<file path="src/rtl/alu_exec_unit.sv">
// alu_exec_unit: execute-stage ALU with valid/ready handshakes on both sides.
// Single-cycle ops: AND, OR, ADD, SUB, PASS_B. Undefined codes give result 0, zero 1.
// Optional iterative shift-add multiply (code 1000) is enabled by defining ALU_MUL_EN.
// Without ALU_MUL_EN, code 1000 behaves as an undefined code and busy is tied low.
module alu_exec_unit #(
    parameter int N = 64
) (
    input  logic         clk,
    input  logic         reset,
    input  logic         in_valid,
    output logic         in_ready,
    input  logic [3:0]   alucontrol,
    input  logic [N-1:0] a,
    input  logic [N-1:0] b,
    output logic         out_valid,
    input  logic         out_ready,
    output logic [N-1:0] result,
    output logic         zero,
    output logic         busy
);

    localparam logic [3:0] OP_AND  = 4'b0000;
    localparam logic [3:0] OP_OR   = 4'b0001;
    localparam logic [3:0] OP_ADD  = 4'b0010;
    localparam logic [3:0] OP_SUB  = 4'b0110;
    localparam logic [3:0] OP_PASS = 4'b0111;

    typedef enum logic [1:0] {
        IDLE = 2'd0,
        BUSY = 2'd1,
        HOLD = 2'd2
    } state_t;

    // Single-cycle operations; anything unrecognised yields zero.
    function automatic logic [N-1:0] alu_calc(input logic [3:0] op,
                                              input logic [N-1:0] x,
                                              input logic [N-1:0] y);
        logic [N-1:0] r;
        case (op)
            OP_AND:  r = x & y;
            OP_OR:   r = x | y;
            OP_ADD:  r = x + y;
            OP_SUB:  r = x - y;
            OP_PASS: r = y;
            default: r = {N{1'b0}};
        endcase
        return r;
    endfunction

    // Zero-detect helper shared by the single-cycle and multiply paths.
    function automatic logic is_zero(input logic [N-1:0] v);
        return (v == {N{1'b0}});
    endfunction

    state_t       state_r;
    logic         out_valid_r;
    logic [N-1:0] result_r;
    logic         zero_r;
    logic         in_ready_s;
    logic         take_s;
    logic         is_mul_s;
    logic [N-1:0] calc_s;

`ifdef ALU_MUL_EN
    localparam logic [3:0] OP_MUL = 4'b1000;
    localparam int CW = $clog2(N);
    localparam logic [CW-1:0] CNT_LAST = CW'(N - 1);

    logic          busy_r;
    logic [N-1:0]  mcand_r;
    logic [N-1:0]  mplier_r;
    logic [N-1:0]  acc_r;
    logic [CW-1:0] cnt_r;
    logic [N-1:0]  partial_s;

    assign is_mul_s  = (alucontrol == OP_MUL);
    assign partial_s = acc_r + (mplier_r[0] ? mcand_r : {N{1'b0}});
    assign busy      = busy_r;
`else
    assign is_mul_s  = 1'b0;
    assign busy      = 1'b0;
`endif

    assign calc_s    = alu_calc(alucontrol, a, b);
    assign take_s    = in_valid & in_ready_s;
    assign in_ready  = in_ready_s;
    assign out_valid = out_valid_r;
    assign result    = result_r;
    assign zero      = zero_r;

    // Accept in IDLE, or in HOLD when the consumer drains the current result this cycle.
    always_comb begin
        in_ready_s = 1'b0;
        if (!reset) begin
            in_ready_s = 1'b0;
        end else begin
            case (state_r)
                IDLE:    in_ready_s = 1'b1;
                HOLD:    in_ready_s = out_ready;
                default: in_ready_s = 1'b0;
            endcase
        end
    end

    // Control FSM with registered result, zero, out_valid and busy.
    always_ff @(posedge clk or negedge reset) begin
        if (!reset) begin
            state_r     <= IDLE;
            out_valid_r <= 1'b0;
            result_r    <= {N{1'b0}};
            zero_r      <= 1'b0;
`ifdef ALU_MUL_EN
            busy_r      <= 1'b0;
            mcand_r     <= {N{1'b0}};
            mplier_r    <= {N{1'b0}};
            acc_r       <= {N{1'b0}};
            cnt_r       <= {CW{1'b0}};
`endif
        end else begin
            case (state_r)
                IDLE, HOLD: begin
                    if (take_s) begin
                        if (is_mul_s) begin
                            state_r     <= BUSY;
                            out_valid_r <= 1'b0;
`ifdef ALU_MUL_EN
                            busy_r      <= 1'b1;
                            mcand_r     <= a;
                            mplier_r    <= b;
                            acc_r       <= {N{1'b0}};
                            cnt_r       <= {CW{1'b0}};
`endif
                        end else begin
                            state_r     <= HOLD;
                            out_valid_r <= 1'b1;
                            result_r    <= calc_s;
                            zero_r      <= is_zero(calc_s);
                        end
                    end else if ((state_r == HOLD) && out_ready) begin
                        state_r     <= IDLE;
                        out_valid_r <= 1'b0;
                    end else begin
                        state_r     <= state_r;
                    end
                end
                BUSY: begin
`ifdef ALU_MUL_EN
                    // One multiplier bit per cycle; the last step writes the result directly.
                    acc_r    <= partial_s;
                    mcand_r  <= mcand_r << 1'b1;
                    mplier_r <= mplier_r >> 1'b1;
                    cnt_r    <= cnt_r + {{(CW-1){1'b0}}, 1'b1};
                    if (cnt_r == CNT_LAST) begin
                        state_r     <= HOLD;
                        out_valid_r <= 1'b1;
                        busy_r      <= 1'b0;
                        result_r    <= partial_s;
                        zero_r      <= is_zero(partial_s);
                    end else begin
                        state_r     <= BUSY;
                    end
`else
                    state_r     <= IDLE;
                    out_valid_r <= 1'b0;
`endif
                end
                default: begin
                    state_r     <= IDLE;
                    out_valid_r <= 1'b0;
                end
            endcase
        end
    end

endmodule

</file>
<file path="config.mk">
export PLATFORM = asap7
export DESIGN_NAME = alu_exec_unit
export DESIGN_NICKNAME = d
export VERILOG_FILES = /design/src/rtl/alu_exec_unit.sv
export SDC_FILE = /design/constraint.sdc
export NUM_CORES = 1
export LEC_CHECK = 0
export ABC_AREA = 1
export BUFFER_PORTS_ARGS = -buffer_cell BUFx3_ASAP7_75t_R
export CAP_MARGIN = 20
export CORE_MARGIN = 1
export CORE_UTILIZATION = 35
export CORNER = WC
export CTS_BUF_LIST = BUFx4_ASAP7_75t_R BUFx8_ASAP7_75t_R
export CTS_CLUSTER_SIZE = 12
export DETAILED_ROUTE_END_ITERATION = 10
export SYNTH_ARGS = -nofsm -noshare
export SYNTH_HDL_FRONTEND = slang
export SYNTH_SLANG_ARGS = --single-unit
</file>
<file path="constraint.sdc">
# times in ps, capacitances in fF
create_clock -name clk -period 1920 [get_ports clk]
set_input_delay 288 -clock clk [delete_from_list [all_inputs] [get_ports clk]]
set_output_delay 288 -clock clk [all_outputs]
set_load 3 [all_outputs]
</file>
==> impl_metrics.tcl, run 1 <==
set metrics [dict create \
    syn-mean-instance-area_um2 0.1027 \
    final_cell_mix "INVx1, NOR2x1, AOI21x1, NAND2x1, OAI21x1" \
    period_share 0.6517 \
    p_int_mw 0.08780 \
    fp-row-count 100 \
    dr_total_vias 21520 \
    hold_start "result[2]" \
    fin_area_um2 281.5 \
    worstPathMaxFanout 50 \
    grt_max_degree 59 \
    seq_area_frac_synth 0.09659 \
    ctsHoldBuffers 0 \
    n_fill_cell 4146 \
    cts_resized 0 \
    wl_m3_um 3309 \
    cts-buffers-inserted 9 \
    reg2reg_depth 20 \
    insertion_delay_ps 77 \
    routedWlPerCell_um 2.596 \
    grt_pass1_wl_um 11200 \
    multi_input_area_um2 206.0 \
    seqPwrFrac 0.164 \
    synthCells 2523 \
    nets 2843 \
    layout_setup_ws_ps 668.7 \
    status "completed" \
    syn_area_um2 259.0 \
    finalSetupViolations 0 \
    slowest_delay_ps 109 \
    synth_top_area_cell "AOI21x1" \
    maxCapViolCount 0 \
    core_um2 733.4 \
    finalHoldViolCount 0 \
    cp-start-kind "input pin" \
    worst-path-stages 26 \
    seq_area_um2 25.02 \
    drt_iter0_drc 421 \
    synthTopCellsByArea "AOI21x1, NOR2x1, OAI21x1" \
    p_comb_frac 0.685 \
    gp_congestion 0.6603 \
    clock-root-buffer "BUFx8" \
    ys_ff_latch 66 \
    ys_types 43 \
    ant_nets 0 \
    pin_count 204 \
    cts_tree "built" \
    cpMaxStageDelayCell "AOI21x1" \
    cp-end-kind "flop" \
    grt_setup_unrepaired "false" \
    irDropWorstVdd_mv 0.3298 \
    die_h_um 29.20 \
    layout-drive-gt1-share 0.2084 \
    drc 0 \
    start_util 0.3532 \
    wl_m2_um 3313 \
    p_leak_nw 2873 \
    clockBufferDepth 2 \
    dp_slack_ps 594.9 \
    wirelength_um 7689 \
    grt-ovfl-total 0 \
    hpwl_um 6896 \
    fin_hold_ws_ps 83.27 \
    tns_ps 0 \
    worstHoldEndpoint "result[2]" \
    place_area_um2 279.2 \
    r2r_start "out_valid" \
    die_w_um 29.20 \
    cpMostUsedCell "NOR2x1" \
    syn_to_final_growth_pct 8.669 \
    clkTransAtPathRegs_ps 23 \
    grt_pass1_vias 18450 \
    power.share.clock 0.151 \
    portBuffers 202 \
    relSlewSlack 0.1499 \
    finalClockSkew_ps 4.489 \
    mostFrequentLayoutCell "INVx1" \
    dr.pass1.iters 4 \
    cts_num_sinks 66 \
    p_switching_mw 0.09379 \
    critPathKind "in -> reg" \
    drt-vias-per-instance 7.264 \
    p_per_area_nw_per_um2 655.4 \
    track_usage 0.1069 \
    cp_num_buf_inv 7 \
    m4WireLength_um 792 \
    max_clock_freq_mhz 799.2 \
    synth.top_cell.area_share 0.1441 \
    hold_class "reg -> reg" \
    n_antenna_cell 0 \
    die_area_um2 852.8 \
    reg2reg_slack_ps 1117 \
    critPathTopFamily "simple AND/OR/NAND/NOR gates" \
    cp.arrival_ps 1298 \
    drv_slew 0 \
    ys.warnings.count 1 \
    cts_setup_buffers 0 \
    worst_pin_slew_ps 272.0 \
    cts_max_level 3 \
    cp.required_ps 1966 \
    hold_path_depth 1 \
    final_util 0.3838 \
    swShare 0.5085 \
    r2r-end "zero" \
    min_period_ps 1251 \
]
[how the worst max path moves through the flow]
stage / from / to
6_report: alucontrol[0] / zero
5_1_grt: alucontrol[0] / zero
4_1_cts: alucontrol[0] / zero
3_5_place_dp: alucontrol[0] / zero
3_3_place_gp: alucontrol[0] / zero
2_1_floorplan: alucontrol[0] / zero
[cell type report]
class                   count  share of cell area
multi-input cells        1916              0.7317
flip-flops and latches     66             0.08889
inverters                 434             0.06884
repair buffers            212             0.06615
well taps                 251             0.02600
tie cells                  67             0.01041
clock buffers              10            0.006216
clock inverters             6            0.001761
[through the flow]
stage               std cells  total power, mW
floorplan                2588           0.1303
global placement         2946           0.1568
detailed placement       2946           0.1572
CTS                      2962           0.1852
global route             2962           0.1928
finish                   2962           0.1845
[worst reg2reg max path: stages, from the launching register on]
cell and delay (ps):
DFFASRHQNx1 106, OA21x2 49, AND2x2 90, INVx4 112, AOI21x1 51, OAI21x1 23
NOR2x1 26, NAND3x1 28, NOR2x1 21, NAND2x1 26, NOR3x1 26, NAND2x1 28
NOR2x1 20, NAND2x1 21, NOR2x1 21, NAND2x1 26, NOR3x1 28, NAND3x1 28
NOR2x1 26, NAND3x1 25, OAI21x1 17
[cells in the mapped netlist (all sizes together)]
master     count
AND2          89
AND3          12
AND4           5
AO21         132
AO22          44
AO31           1
AO32           1
AOI21        320
AOI211         5
AOI22          3
BUF          105
DFFASRHQN     66
FA             1
INV          434
MAJ           47
NAND2        361
NAND3         63
NOR2         432
NOR3          16
OA21          37
OAI21        289
OAI22          2
OR2            8
OR3            7
TIEHI          1
TIELO          1
XNOR2         10
XOR2          31
[kinds of logic after synthesis]
kind of cell,Yosys count,synth area share
fa+ha+maj,48,0.02460
xor+xnor,41,0.02544
simple gates,993,0.3819
other cells,2,0.0003377
flops,66,0.09659
compound gates,834,0.3632
buf+inv,539,0.1079
[routing by layer]
metal / GRT usage / share of wire
M2: 0.2839 / 0.43
M3: 0.1891 / 0.43
M4: 0.02509 / 0.10
M5: 0.02623 / 0.036
M6: 0 / 0
M7: 0 / 0
[power by group through the flow]
stage | combinational [mW] | clock [mW] | sequential [mW]
5_1_grt | 0.133 | 0.0295 | 0.0306
4_1_cts | 0.126 | 0.0284 | 0.0303
3_3_place_gp | 0.126 | 0 | 0.0309
2_1_floorplan | 0.100 | 0 | 0.0302
6_report | 0.126 | 0.0279 | 0.0302
3_5_place_dp | 0.126 | 0 | 0.0308
[sequential cells by signal, indices dropped and copies added (netlist names)]
name       cells
zero           1
out_valid      1
result        64
No activity file was read; power rests on OpenSTA's default activity.
==> run 2: changes to the inputs <==
- ABC_AREA: 1 -> 0
- clock period: 1920 -> 1190 ps (I/O delays scaled with it)
==> run 2 against run 1 <==
Effect of this change: sequential share of layout area up 1.5 points; clock power is 61% higher; non-clock buffer count increased by 42; critical path type unchanged; sequential power increased by 110%; area after synthesis decreased by 15%; flip-flop and latch count stayed put; highest routed layer unchanged; via count decreased by 5.6%.
==> impl_metrics.tcl, run 2 <==
set metrics [dict create \
    status "completed" \
    syn_to_final_growth_pct 9.580 \
    ys.flop_type "DFFASRHQNx1" \
    dp_cells 2257 \
    cp-start-kind "input pin" \
    largest_reg_flops 64 \
    hpwl_um 5909 \
    start_util 0.3541 \
    cp.required_ps 1235 \
    irDropWorstVdd_mv 0.5085 \
    ys.warnings.count 1 \
    synth_top_area_cell "DFFASRHQNx1" \
    gp_congestion 0.6139 \
    grt_pass1_vias 17260 \
    slowest_delay_ps 78 \
    syn-mean-instance-area_um2 0.1155 \
    cts_resized 0 \
    ant_nets 0 \
    syn_area_um2 219.9 \
    critPathKind "in -> reg" \
    p_leak_nw 2501 \
    max_clock_freq_mhz 907.8 \
    ys_async_sr_fraction 1.000 \
    mostFrequentLayoutCell "BUFx3" \
    cts_max_level 3 \
    maxCapViolCount 0 \
    p_per_area_nw_per_um2 1316 \
    die_w_um 27.07 \
    cpMaxStageDelayCell "BUFx3" \
    seq_area_um2 25.02 \
    cts-buffers-inserted 9 \
    ctsHoldBuffers 0 \
    cts_tree "built" \
    grt_pass1_wl_um 10230 \
    cts_num_sinks 66 \
    finalSetupViolations 0 \
    dr_total_vias 20300 \
    routedWlPerCell_um 3.122 \
    multi_input_area_um2 176.7 \
    period_share 0.9256 \
    pin_count 204 \
    place_area_um2 238.7 \
    drt-vias-per-instance 8.931 \
    grt_setup_unrepaired "false" \
    final_util 0.3880 \
    die_h_um 27.07 \
    worst_pin_slew_ps 234.5 \
    tns_ps 0 \
    fin_area_um2 241.0 \
    synthTopCellsByArea "DFFASRHQNx1, AND2x2, MAJx2" \
    portBuffers 202 \
    synth_common_cells "AND2x2, INVx1, BUFx2" \
    wirelength_um 7096 \
    nets 2221 \
    final_cell_mix "BUFx3, INVx1, AND2x2, AO21x1, AND3x1" \
    relSlewSlack 0.2673 \
    cp-end-kind "flop" \
    drt_iter0_drc 472 \
    drv_slew 0 \
    grt-ovfl-total 0 \
    ys_ff_latch 66 \
    finalClockSkew_ps 3.395 \
    finalHoldViolCount 0 \
    synth.top_cell.area_share 0.1138 \
    fin_hold_ws_ps 84.01 \
    clock-root-buffer "BUFx8" \
    grt_max_degree 64 \
    track_usage 0.1112 \
    cts_setup_buffers 0 \
    dr.pass1.iters 4 \
    n_fill_cell 3146 \
    cp.arrival_ps 1147 \
    layout-drive-gt1-share 0.4351 \
    clockBufferDepth 2 \
    die_area_um2 732.6 \
    hold_class "reg -> reg" \
    fin_cells 2273 \
    fp-row-count 92 \
    core_um2 621.1 \
    n_antenna_cell 0 \
    crit_chain "BUFx3, INVx1, OR4x1, BUFx6f, BUFx3, BUFx3, AND2x2, AO221x1, XOR2x2, AND3x1, AND4x1, AO221x1, AO31x2, OA21x2, AND4x1, AND5x1, AND5x1, AO31x2" \
    worstPathMaxFanout 33 \
    cpMostUsedCell "BUFx3" \
    synthCells 1904 \
    min_period_ps 1102 \
    seq_area_frac_synth 0.1138 \
    ys_types 51 \
    drc 0 \
    insertion_delay_ps 76 \
    clkTransAtPathRegs_ps 23 \
]
run 2: cell count changes in the layout (fill, tap and decap cells not counted), sizes merged, moves of 52 or more:
cell / delta
OR4: +80
XNOR2: +69
AND2: +65
OA211: +52
MAJ: +52
NOR2: -377
AND4: +63
AOI21: -261
OR3: +67
OAI21: -265
INV: -281
NAND2: -289
AND3: +97
run 2: cell type report:
cell class,count,share of cell area
inverters,153,0.02777
flip-flops and latches,66,0.1038
multi-input cells,1533,0.7334
well taps,184,0.02226
clock buffers,10,0.007260
clock inverters,6,0.002057
repair buffers,254,0.09129
tie cells,67,0.01216
run 2: where the power goes:
| group | switching [mW] | leakage, nW | internal, mW |
|---|---|---|---|
| clock network | 0.0206 | 40.8 | 0.0241 |
| registers | 0.00539 | 163 | 0.0571 |
| logic | 0.108 | 2300 | 0.0996 |
| total | 0.134 | 2500 | 0.181 |
run 2: through the flow:
stage,setup WS (ps),power [mW]
global placement,13.88,0.2711
finish,88.49,0.3171
detailed placement,7.280,0.2725
floorplan,48.89,0.2239
global route,69.73,0.3287
CTS,90.11,0.3172
run 2: cells by family after synthesis:
group,Yosys count,synth area share
compound gates,564,0.3262
xor+xnor,133,0.09726
fa+ha+maj,100,0.06000
buf+inv,303,0.08221
flops,66,0.1138
other cells,2,0.0003978
simple gates,736,0.3201
run 2: layer usage:
layer  vias to the layer above  GRT usage  wire length (um)
M1                        7346          -                 -
M2                       11180     0.2827              2863
M3                        1600     0.2022              3099
M4                         179    0.02945               853
M5                           0    0.03026               279
M6                           0          0                 0
M7                           -          0                 0
run 2: final timing paths:
check	slack [ps]	cells past startpoint	startpoint	endpoint
hold / removal	84	1	result[59]	result[59]
setup reg to reg	452	12	out_valid	zero
setup / recovery	88	18	alucontrol[1]	zero
min in group asynchronous	105	1	reset	result[58]
max in group asynchronous	939	2	reset	result[60]
hold reg to reg	84	1	result[59]	result[59]
run 2: critical path: cells and delay by family:
kind            cells  cell delay (ps)
simple gates        7              409
compound gates      5              241
buf+inv             5              224
xor+xnor            1               77
